===== src/rtl/txpybuf_rd.sv =====
// txpybuf_rd: fetches tx payload words from SRAM and serialises them LSB-first, one bit per advance.
module txpybuf_rd #(
  parameter int RD_LAT = 1
) (
  input  logic        clk_6M,
  input  logic        rst,
  input  logic        txbuf_st_p,
  input  logic [12:0] pylenbit,
  input  logic [7:0]  txbuf_base,
  input  logic        pybit_adv_p,
  input  logic        abort_p,
  input  logic [31:0] txpydout,
  output logic        txpyrd_p,
  output logic [7:0]  txpyadr,
  output logic        bufpacketin,
  output logic        txbuf_ready,
  output logic        txbuf_busy,
  output logic        txbuf_done_p,
  output logic        txbuf_underrun
);
  localparam logic [1:0] IDLE = 2'd0;
  localparam logic [1:0] LOAD = 2'd1;
  localparam logic [1:0] RUN  = 2'd2;
  logic [1:0] state;
  logic [12:0] plen, bit_cnt;
  logic [7:0] base;
  logic [8:0] nwords, issued;
  logic [31:0] cur, nxt;
  logic cur_vld, nxt_vld;
  logic [RD_LAT-1:0] pipe;
  logic [13:0] plen_rnd;
  logic dv, last, bound;
  assign plen_rnd = {1'b0, pylenbit} + 14'd31;
  assign dv = pipe[RD_LAT-1];
  assign last = bit_cnt == plen - 13'd1;
  assign bound = bit_cnt[4:0] == 5'd31;
  assign txbuf_ready = state == RUN;
  assign txbuf_busy = state != IDLE;
  assign bufpacketin = txbuf_busy & cur[0];
  // pipe tracks strobes in flight; clearing it discards any read data still returning
  always_ff @(posedge clk_6M) begin
    if (rst) begin
      state <= IDLE;
      plen <= '0;
      bit_cnt <= '0;
      base <= '0;
      nwords <= '0;
      issued <= '0;
      cur <= '0;
      nxt <= '0;
      cur_vld <= 1'b0;
      nxt_vld <= 1'b0;
      pipe <= '0;
      txpyrd_p <= 1'b0;
      txpyadr <= '0;
      txbuf_done_p <= 1'b0;
      txbuf_underrun <= 1'b0;
    end else begin
      txpyrd_p <= 1'b0;
      txbuf_done_p <= 1'b0;
      pipe <= (pipe << 1) | RD_LAT'(txpyrd_p);
      if (txbuf_st_p) txbuf_underrun <= 1'b0;
      if (abort_p) begin
        state <= IDLE;
        pipe <= '0;
      end else if (txbuf_st_p && pylenbit != 13'd0) begin
        state <= LOAD;
        plen <= pylenbit;
        base <= txbuf_base;
        nwords <= plen_rnd[13:5];
        issued <= 9'd1;
        txpyrd_p <= 1'b1;
        txpyadr <= txbuf_base;
        bit_cnt <= '0;
        cur <= '0;
        nxt <= '0;
        cur_vld <= 1'b0;
        nxt_vld <= 1'b0;
        pipe <= '0;
      end else if (state == LOAD) begin
        if (pybit_adv_p) begin
          txbuf_underrun <= 1'b1;
          state <= IDLE;
          pipe <= '0;
        end else begin
          if (issued == 9'd1 && nwords > 9'd1) begin
            txpyrd_p <= 1'b1;
            txpyadr <= base + 8'd1;
            issued <= 9'd2;
          end
          if (dv) begin
            if (!cur_vld) begin
              cur <= txpydout;
              cur_vld <= 1'b1;
            end else begin
              nxt <= txpydout;
              nxt_vld <= 1'b1;
            end
            if (cur_vld || nwords == 9'd1) state <= RUN;
          end
        end
      end else if (state == RUN) begin
        if (dv) begin
          nxt <= txpydout;
          nxt_vld <= 1'b1;
        end
        if (pybit_adv_p) begin
          if (last) begin
            state <= IDLE;
            txbuf_done_p <= 1'b1;
            pipe <= '0;
          end else if (bound && !nxt_vld) begin
            txbuf_underrun <= 1'b1;
            state <= IDLE;
            pipe <= '0;
          end else begin
            bit_cnt <= bit_cnt + 13'd1;
            cur <= bound ? nxt : cur >> 1;
            if (bound) begin
              nxt_vld <= 1'b0;
              if (issued < nwords) begin
                txpyrd_p <= 1'b1;
                txpyadr <= base + issued[7:0];
                issued <= issued + 9'd1;
              end
            end
          end
        end
      end
    end
  end
endmodule


===== config.mk =====
export PLATFORM = asap7
export DESIGN_NAME = txpybuf_rd
export DESIGN_NICKNAME = d
export VERILOG_FILES = /design/src/rtl/txpybuf_rd.sv
export SDC_FILE = /design/constraint.sdc
export NUM_CORES = 1
export LEC_CHECK = 0
export BUFFER_PORTS_ARGS = -buffer_cell BUFx2_ASAP7_75t_R
export CORE_ASPECT_RATIO = 1.2
export CORE_UTILIZATION = 40
export CORNER = TC
export DETAILED_ROUTE_END_ITERATION = 8
export GPL_ROUTABILITY_DRIVEN = 1
export HOLD_SLACK_MARGIN = 6.0
export PLACE_DENSITY = 0.55
export SLEW_MARGIN = 20
export SYNTH_ARGS = -nofsm -noshare
export SYNTH_HDL_FRONTEND = slang
export SYNTH_SLANG_ARGS = --single-unit

===== constraint.sdc =====
# times in ps, capacitances in fF
create_clock -name clk_6M -period 640 [get_ports clk_6M]
set_input_delay 0 -clock clk_6M [delete_from_list [all_inputs] [get_ports clk_6M]]
set_output_delay 0 -clock clk_6M [all_outputs]
set_load 0.5 [all_outputs]

==> impl_metrics.ini, run 1 <==
[timing]
setup_violations = 0
fin_crit_ps = 565
whs_ps = 9.58
final.setup.tns_ps = 0
relSlewSlack = 0.306
timing.final.crit_share = 0.883
tightest_slew_ps = 222
fmax_mhz = 1770
hold_violations = 0
rsz0062_at_grt = no
fin_skew_ps = 6.67
slew_violations = 0

[clock_tree]
cts_made_buffers = 17
cts_buffer_depth = 2
cts_max_level = 4
cts_root_buffer = BUFx4
cts_tree = done
clk_pin_slew_ps = 17
cts_setup_buffers = 0
cts.sinks = 132
clock_latency_ps = 86

[power]
leakage_nw = 142
powerDensity_mw_per_mm2 = 4340
ir_drop_uv = 1750

[critical_path]
crit_fanout = 7
critical_path_required_ps = 710
cp-end-kind = flip-flop
timing.rr.start = state[0]
cp-start-kind = flip-flop
setup.worst_path.class = reg2reg
crit_arrival_ps = 635
cp-startpoint = state[0]

[flow_run]
maxCapViolations = 0

[logic_synthesis]
synth_warnings = 1
ys_types = 41
synth_cells = 971
ys_seq_area_frac = 0.326
synthArstFlopShare = 0
yosys.area.top_type_share = 0.326
avgSynthCellArea_um2 = 0.122
synth-main-ff-cell = DFFHQNx1
synth_area_leader_cell = DFFHQNx1
ys_top_cells_by_area = DFFHQNx1 33%, OA21x2 8.5%, AND3x1 6.4%, NOR2x1 5.9%, AO21x1 5.3%
syn_area_um2 = 118
syn_nets = 1034
ys_ff_latch = 132

[placement]
globalplace.congestion = 0.548
port_buffers = 71
dp_hpwl_mm = 1.64

[drt]
drt_iter0_drc = 187
routedWlPerCell_um = 1.93
num_vias = 9587
drc_errors = 0
antenna_left = 0
first_pass_iters = 4
viasPerCell = 6.87
finalWirelength_mm = 2.70

[final_layout]
diodes = 0
fin_util = 0.503
area_delta_synth_final_pct = 23.8
drive_above_1_share = 0.455
nets = 1310

[global_routing]
grt_max_degree = 69
grt_pass1_wl_mm = 4.33
grt-ovfl-total = 0
grt_usage = 0.0881
first_global_vias = 9043

[status]
status = finished clean

[floorplan]
die_h_um = 20.8
io_pins = 72
die_area_um2 = 368
coreArea_um2 = 291
die_x_um = 17.7
num_rows = 69
start_util = 0.406

[hold_path]
hold_path_startpoint = txpydout[13]
hp-class = in2reg
power breakdown:
| part | internal (W) | switching [W] | total, W |
|---|---|---|---|
| registers | 0.000254 | 0.00000587 | 0.000259 |
| logic | 0.0000517 | 0.0000506 | 0.000102 |
| clock network | 0.000170 | 0.000102 | 0.000272 |
stage by stage:
stage / total power [W] / setup WS, ps / area, um2 / cells
detailed placement: 0.000348 / 76.4 / 122 / 1114
global placement: 0.000348 / 82.8 / 122 / 1114
finish: 0.000634 / 75.0 / 146 / 1396
floorplan: 0.000335 / 96.0 / 118 / 971
CTS: 0.000635 / 74.0 / 145 / 1374
global route: 0.000650 / 52.3 / 146 / 1396
state kept, by name (all words and copies together), names as in the netlist:
register / flops
base: 8
bit_cnt: 13
cur: 32
cur_vld: 1
dv: 1
issued: 9
nwords: 9
nxt: 32
nxt_vld: 1
plen: 13
state: 2
txbuf_done_p: 1
txbuf_underrun: 1
txpyadr: 8
txpyrd_p: 1
area by class of cell:
cell class | count | area, um2
Multi-Input combinational cell | 671 | 69.7
Clock buffer | 26 | 5.19
Tap cell | 138 | 4.02
Inverter | 94 | 4.13
Timing Repair Buffer | 331 | 24.4
Fill cell | 1617 | 145
Sequential cell | 132 | 38.5
Clock inverter | 4 | 0.350
path summary, 6_finish.rpt:
path                     end  slack (ps)  depth (start not counted)
setup reg to reg  txpyadr[7]          75                         18
setup / recovery  txpyadr[7]          75                         18
hold reg to reg    nwords[3]          60                          1
hold / removal       cur[13]          10                          6
synthesized netlist by cell type (5+ instances only):
| cell type | count |
|---|---|
| XNOR2x2 | 19 |
| AO21x1 | 71 |
| XOR2x2 | 6 |
| BUFx2 | 69 |
| AO22x1 | 23 |
| AND3x1 | 87 |
| FAx1 | 5 |
| OA211x2 | 34 |
| INVx1 | 94 |
| OAI22x1 | 11 |
| OR2x2 | 13 |
| OR4x1 | 14 |
| OR3x1 | 44 |
| NOR2x1 | 80 |
| NAND2x1 | 51 |
| OAI21x1 | 15 |
| OA21x2 | 98 |
| DFFHQNx1 | 132 |
| AND2x2 | 21 |
| AND4x1 | 15 |
| AO221x1 | 5 |
| AOI21x1 | 23 |
worst max-delay path: stages, from the launching register on:
cell      delay (ps)
DFFHQNx1          75
INVx1             41
NAND2x1           18
AO21x1            33
OR2x2             28
AO21x1            20
AO21x1            20
OA21x2            19
FAx1              28
FAx1              26
INVx1             19
FAx1              27
FAx1              33
XNOR2x2           44
OR3x1             31
AOI21x1           13
AO21x1            23
OR3x1             18
AND4x1            30
repair_timing:
action,CTS,global route
gates resized for setup,0,0
hold buffers,230,22
hold endpoints to repair,120,12
routing by layer:
layer / up-vias / wire length (um) / GRT usage
M1: 3921 / - / -
M2: 5294 / 1130 / 0.204
M3: 326 / 1370 / 0.185
M4: 46 / 152 / 0.0196
M5: 0 / 45 / 0.0173
M6: 0 / 0 / 0
M7: - / 0 / 0
logic make-up (layout without fill, tap and decap cells):
family	count (synthesis)	after routing	synth area share
adders and majority gates	5	5	0.00864
and+or+nand+nor	342	342	0.265
AOI/OAI and AO/OA	298	298	0.281
xor gates and xnor gates	26	26	0.0354
buffers and inverters	168	455	0.0841
DFF	132	132	0.326
cells in the final DEF, fill, tap and decap left out, types with 3 or more instances in the layout:
master / synthesis / routed
FAx1: 5 / 5
OR4x1: 14 / 14
NOR3x1: 3 / 3
OAI22x1: 11 / 11
OAI21x1: 15 / 15
XOR2x2: 6 / 6
DFFHQNx1: 132 / 132
AO22x1: 23 / 23
AND2x2: 21 / 21
AO33x2: 4 / 4
OA211x2: 34 / 34
AO21x1: 71 / 71
NOR2x1: 80 / 80
AO221x1: 5 / 5
OR2x2: 13 / 13
AOI21x1: 23 / 23
BUFx10: 0 / 19
XNOR2x2: 19 / 19
NAND2x1: 51 / 51
BUFx3: 1 / 6
OA22x2: 4 / 4
BUFx2: 69 / 326
OA31x2: 4 / 4
AND3x1: 87 / 87
INVx1: 94 / 93
AND4x1: 15 / 15
OR3x1: 44 / 44
NAND3x1: 3 / 3
OR5x1: 4 / 4
OA21x2: 98 / 98
(Power assumes the default switching activity.)
==> run 2, diff against run 1 <==
--- a/config.mk
+++ b/config.mk
@@ -7,6 +7,7 @@
 export LEC_CHECK = 0
 export BUFFER_PORTS_ARGS = -buffer_cell BUFx2_ASAP7_75t_R
 export CORE_ASPECT_RATIO = 1.2
+export CORE_MARGIN = 1.2
 export CORE_UTILIZATION = 40
 export CORNER = TC
 export DETAILED_ROUTE_END_ITERATION = 8
==> run 2 against run 1 <==
Clock power up 5%. Register-to-register slack better by 4 ps. Non-clock buffer count up 17. Sequential cell count unchanged. Clock skew up 2.3 ps. Count of clock-buffer cells in the layout down 3. Sequential power about the same. Worst setup slack better by 4.3 ps. Utilization up 0.60 points. Critical path type unchanged. Critical endpoint unchanged. Largest cell class unchanged.
==> impl_metrics.ini, run 2 (synthesized netlist as in run 1, its figures left out) <==
[status]
status = finished clean

[timing]
relSlewSlack = 0.285
slew_violations = 0
final.setup.tns_ps = 0
worst_slack_ps = 79.3
fmax_mhz = 1780
fin_skew_ps = 8.94
timing.final.crit_share = 0.876
setup_violations = 0
fin_crit_ps = 561
hold_violations = 0
rsz0062_at_grt = no
tightest_slew_ps = 229

[global_routing]
grt-ovfl-total = 0
grt_pass1_wl_mm = 4.37
grt_usage = 0.0867
first_global_vias = 8989
grt_max_degree = 69

[final_layout]
top_regs = cur: 32 flops, nxt: 32 flops
fin_util = 0.509
nFillCells = 1605
layout_common_cells = 338 x BUFx2, 132 x DFFHQNx1, 98 x OA21x2
design_area_um2 = 148
nets = 1327
area_delta_synth_final_pct = 25.3
diodes = 0
drive_above_1_share = 0.463
layout_commonest_cell = BUFx2

[clock_tree]
cts_setup_buffers = 0
cts_made_buffers = 17
cts.sinks = 132
clock_latency_ps = 88
clk_pin_slew_ps = 16
holdBufCountCts = 230
cts_max_level = 4
cts_buffer_depth = 2
cts_root_buffer = BUFx4
cts_resized = 0
cts_tree = done

[floorplan]
num_rows = 69
coreArea_um2 = 291
io_pins = 72
die_area_um2 = 384
die_h_um = 21.2
die_x_um = 18.1
start_util = 0.406

[drt]
m2_length_mm = 1.19
drt_iter0_drc = 210
drc_errors = 0
finalWirelength_mm = 2.76
viasPerCell = 6.89
antenna_left = 0
m3_length_mm = 1.35
routedWlPerCell_um = 1.95
num_vias = 9740
first_pass_iters = 4
m4RoutedLength_um = 161

[critical_path]
timing.rr.start = state[0]
r2r_cells = 18
critical_path_required_ps = 711
path_cells = INVx1 > NAND2x1 > AO21x1 > OR2x2 > AO21x1 > AO21x1 > OA21x2 > FAx1 > FAx1 > INVx1 > FAx1 > FAx1 > XNOR2x2 > OR3x1 > AOI21x1 > AO21x1 > OR3x1 > AND4x1
crit_arrival_ps = 632
cp-start-kind = flip-flop
slowest_delay_ps = 74
r2r_slack_ps = 79
setup.worst_path.class = reg2reg
crit_fanout = 7
r2r_end = txpyadr[7]
cp_slowest_cell = DFFHQNx1
cp-end-kind = flip-flop

[hold_path]
holdPathEnd = cur[24]
hold_path_startpoint = txpydout[24]
hold_depth = 6
hp-class = in2reg

[power]
p_total_w = 0.000649
ir_drop_uv = 1740
powerDensity_mw_per_mm2 = 4390
leakage_nw = 145

[placement]
port_buffers = 71
globalplace.congestion = 0.560
placed_area_um2 = 123
place_ws_ps = 80.2
dp_hpwl_mm = 1.68

[flow_run]
maxCapViolations = 0
[run 2: cell count changes in the layout (fill, tap and decap cells not counted)]
cell,previous run,this run
BUFx2,326,338
BUFx6f,2,5
INVx3,2,5
BUFx10,19,18
BUFx24,2,3
BUFx4f,1,0
INVx5,2,3
[run 2: worst max-delay path by stage]
stage	start	endpoint	slack (ps)	depth (start not counted)
2_1_floorplan	state[0]	txpyadr[7]	96	18
3_3_place_gp	state[0]	txpyadr[7]	84	18
3_5_place_dp	state[0]	txpyadr[7]	80	18
4_1_cts	state[0]	txpyadr[7]	77	18
5_1_grt	state[0]	txpyadr[7]	56	18
6_report	state[0]	txpyadr[7]	79	18
[run 2: critical path, delay by kind of cell (launching register included)]
kind / cells / cell delay [ps]
simple gates: 5 / 125
buf+inv: 2 / 59
xor+xnor: 1 / 44
flops: 1 / 74
compound gates: 6 / 127
fa+ha+maj: 4 / 114
[run 2: power by group]
group | internal, W | switching, W | leakage [nW]
registers | 0.000253 | 0.00000589 | 29.1
clock network | 0.000176 | 0.000110 | 8.63
logic | 0.0000532 | 0.0000510 | 107
[run 2: per-layer routing]
metal	share of wire	GRT usage
M2	0.43	0.209
M3	0.49	0.171
M4	0.058	0.0211
M5	0.021	0.0204
M6	0	0
M7	0	0
[run 2: cell type report]
class,instances,area [um2],area share
clock buffers,23,5.16,0.0349
clock inverters,8,0.671,0.00453
inverters,94,4.13,0.0279
multi-input cells,671,69.7,0.471
flip-flops and latches,132,38.5,0.260
well taps,138,4.02,0.0272
repair buffers,348,25.8,0.175
[run 2: through the flow]
step / hold WS [ps] / cells
final: 8.29 / 1414
after global placement: 27.2 / 1115
after detailed placement: 27.3 / 1117
after floorplan: 2.05 / 971
after global routing: 6.16 / 1414
after CTS: -17.5 / 1378
==> run 3, diff against run 2 <==
--- a/config.mk
+++ b/config.mk
@@ -6,7 +6,6 @@
 export NUM_CORES = 1
 export LEC_CHECK = 0
 export BUFFER_PORTS_ARGS = -buffer_cell BUFx2_ASAP7_75t_R
-export CORE_ASPECT_RATIO = 1.2
 export CORE_MARGIN = 1.2
 export CORE_UTILIZATION = 40
 export CORNER = TC
==> run 3 against run 2 <==
Sequential share of layout area about the same. Maximum frequency increased by 0.20%. Die area about the same. Critical path depth unchanged. Clock power increased by 14%. Worst hold slack improved by 1.3 ps. Combinational power about the same. Wire length decreased by 2.2%. First-iteration DRC count increased by 10%. Via count decreased by 0.72%. Worst setup slack improved by 1.1 ps. Clock skew decreased by 3.0 ps. Largest power group unchanged. Highest routed layer unchanged.
==> impl_metrics.ini, run 3 (synthesized netlist as in run 1, its figures left out) <==
[timing]
relSlewSlack = 0.271
rsz0062_at_grt = no
tightest_slew_ps = 233
slew_violations = 0
final.setup.tns_ps = 0
fmax_mhz = 1790
timing.final.crit_share = 0.874
setup_violations = 0
hold_violations = 0
fin_skew_ps = 5.91
fin_crit_ps = 560

[placement]
dp_hpwl_mm = 1.64
port_buffers = 71
globalplace.congestion = 0.569

[critical_path]
path_cells = INVx1 > NAND2x1 > AO21x1 > OR2x2 > AO21x1 > AO21x1 > OA21x2 > FAx1 > FAx1 > INVx1 > FAx1 > FAx1 > XNOR2x2 > OR3x1 > AOI21x1 > AO21x1 > OR3x1 > AND4x1
critical_path_required_ps = 711
cp-end-kind = flip-flop
r2r_cells = 18
timing.rr.start = state[0]
r2r_end = txpyadr[7]
crit_fanout = 7
r2r_slack_ps = 80
cp_num_cells = 18
cp-start-kind = flip-flop
setup.worst_path.class = reg2reg
critPathTopFamily = compound AO/OA/AOI/OAI gates
crit_arrival_ps = 631
path_buf_inv = 2
cp_slowest_cell = DFFHQNx1
slowest_delay_ps = 74

[floorplan]
num_rows = 63
die_h_um = 19.6
start_util = 0.406
io_pins = 72
die_x_um = 19.6
die_area_um2 = 383
coreArea_um2 = 291

[clock_tree]
cts.sinks = 132
clk_pin_slew_ps = 16
cts_made_buffers = 17
cts_setup_buffers = 0
cts_tree = done
cts_buffer_depth = 2
cts_max_level = 4
clock_latency_ps = 86
cts_resized = 0
cts_root_buffer = BUFx4

[global_routing]
grt-ovfl-total = 0
grt_usage = 0.0852
first_global_vias = 8993
grt_max_degree = 87
grt_pass1_wl_mm = 4.32

[final_layout]
fin_util = 0.509
diodes = 0
nets = 1317
layout_common_cells = 328 x BUFx2, 132 x DFFHQNx1, 98 x OA21x2
top_regs = cur: 32 flops, nxt: 32 flops
drive_above_1_share = 0.459
area_delta_synth_final_pct = 25.4
layout_commonest_cell = BUFx2

[power]
ir_drop_uv = 2060
p_seq_frac = 0.376
power_frac_comb = 0.149
p_int_w = 0.000518
leakage_nw = 146
switching_share = 0.248
p_sw_w = 0.000171
powerDensity_mw_per_mm2 = 4660
clockPowerShare = 0.475

[drt]
antenna_left = 0
drt_iter0_drc = 231
m4RoutedLength_um = 164
routedWlPerCell_um = 1.94
first_pass_iters = 4
m2_length_mm = 1.19
drc_errors = 0
m3_length_mm = 1.30
viasPerCell = 6.94
finalWirelength_mm = 2.70
num_vias = 9670

[hold_path]
hold_path_startpoint = txpydout[10]
hp-class = in2reg
holdPathEnd = cur[10]
hold_depth = 6

[flow_run]
maxCapViolations = 0

[status]
status = finished clean
## run 3: worst max path at each step
stage | startpoint | endpoint
after floorplan | state[0] | txpyadr[7]
after global placement | state[0] | txpyadr[7]
after detailed placement | state[0] | txpyadr[7]
after CTS | state[0] | txpyadr[7]
after global routing | state[0] | txpyadr[7]
final | state[0] | txpyadr[7]
## run 3: metrics by stage
stage | total power, W | instances | cell area, um2 | hold slack, ps | setup slack, ps
6_report | 0.000690 | 1393 | 148 | 9.62 | 80.4
3_5_place_dp | 0.000349 | 1104 | 122 | 27.2 | 78.5
4_1_cts | 0.000689 | 1364 | 146 | -16.0 | 78.8
2_1_floorplan | 0.000335 | 971 | 118 | 2.05 | 96.0
5_1_grt | 0.000705 | 1393 | 148 | 6.31 | 61.1
3_3_place_gp | 0.000348 | 1102 | 122 | 27.2 | 83.9
## run 3: area by class of cell
type | count | area (um2)
tap | 126 | 3.67
fill | 1548 | 143
clock inverter | 7 | 0.904
clock buffer | 25 | 6.17
multi-input combinational | 671 | 69.7
sequential | 132 | 38.5
timing repair buffer | 338 | 25.1
inverter | 94 | 4.13
## run 3: routing by layer
layer  vias to the layer above  share of wire  GRT usage
M6                           0              0          0
M3                         368           0.48      0.170
M4                          47          0.061     0.0211
M1                        3937              -          -
M7                           -              0          0
M5                           0          0.018     0.0192
M2                        5318           0.44      0.204
## run 3: timing repair
action / 4_1_cts / 5_1_grt
setup endpoints to repair: 0 / 0
endpoints found under the hold margin: 120 / 17
hold buffers: 228 / 29
## run 3: power by group through the flow
stage / logic, W / registers, W / clock network, W
final: 0.000103 / 0.000259 / 0.000327
after global routing: 0.000108 / 0.000259 / 0.000338
after CTS: 0.000100 / 0.000259 / 0.000330
after global placement: 0.0000811 / 0.000267 / 0
after detailed placement: 0.0000814 / 0.000267 / 0
after floorplan: 0.0000687 / 0.000266 / 0
## run 3: worst reg2reg max path: cells and delay by family (launching register included)
kind	cells	stage delay (ps)
AOI/OAI and AO/OA	6	128
xor gates and xnor gates	1	44
adders and majority gates	4	114
buffers and inverters	2	60
DFF	1	74
and+or+nand+nor	5	126
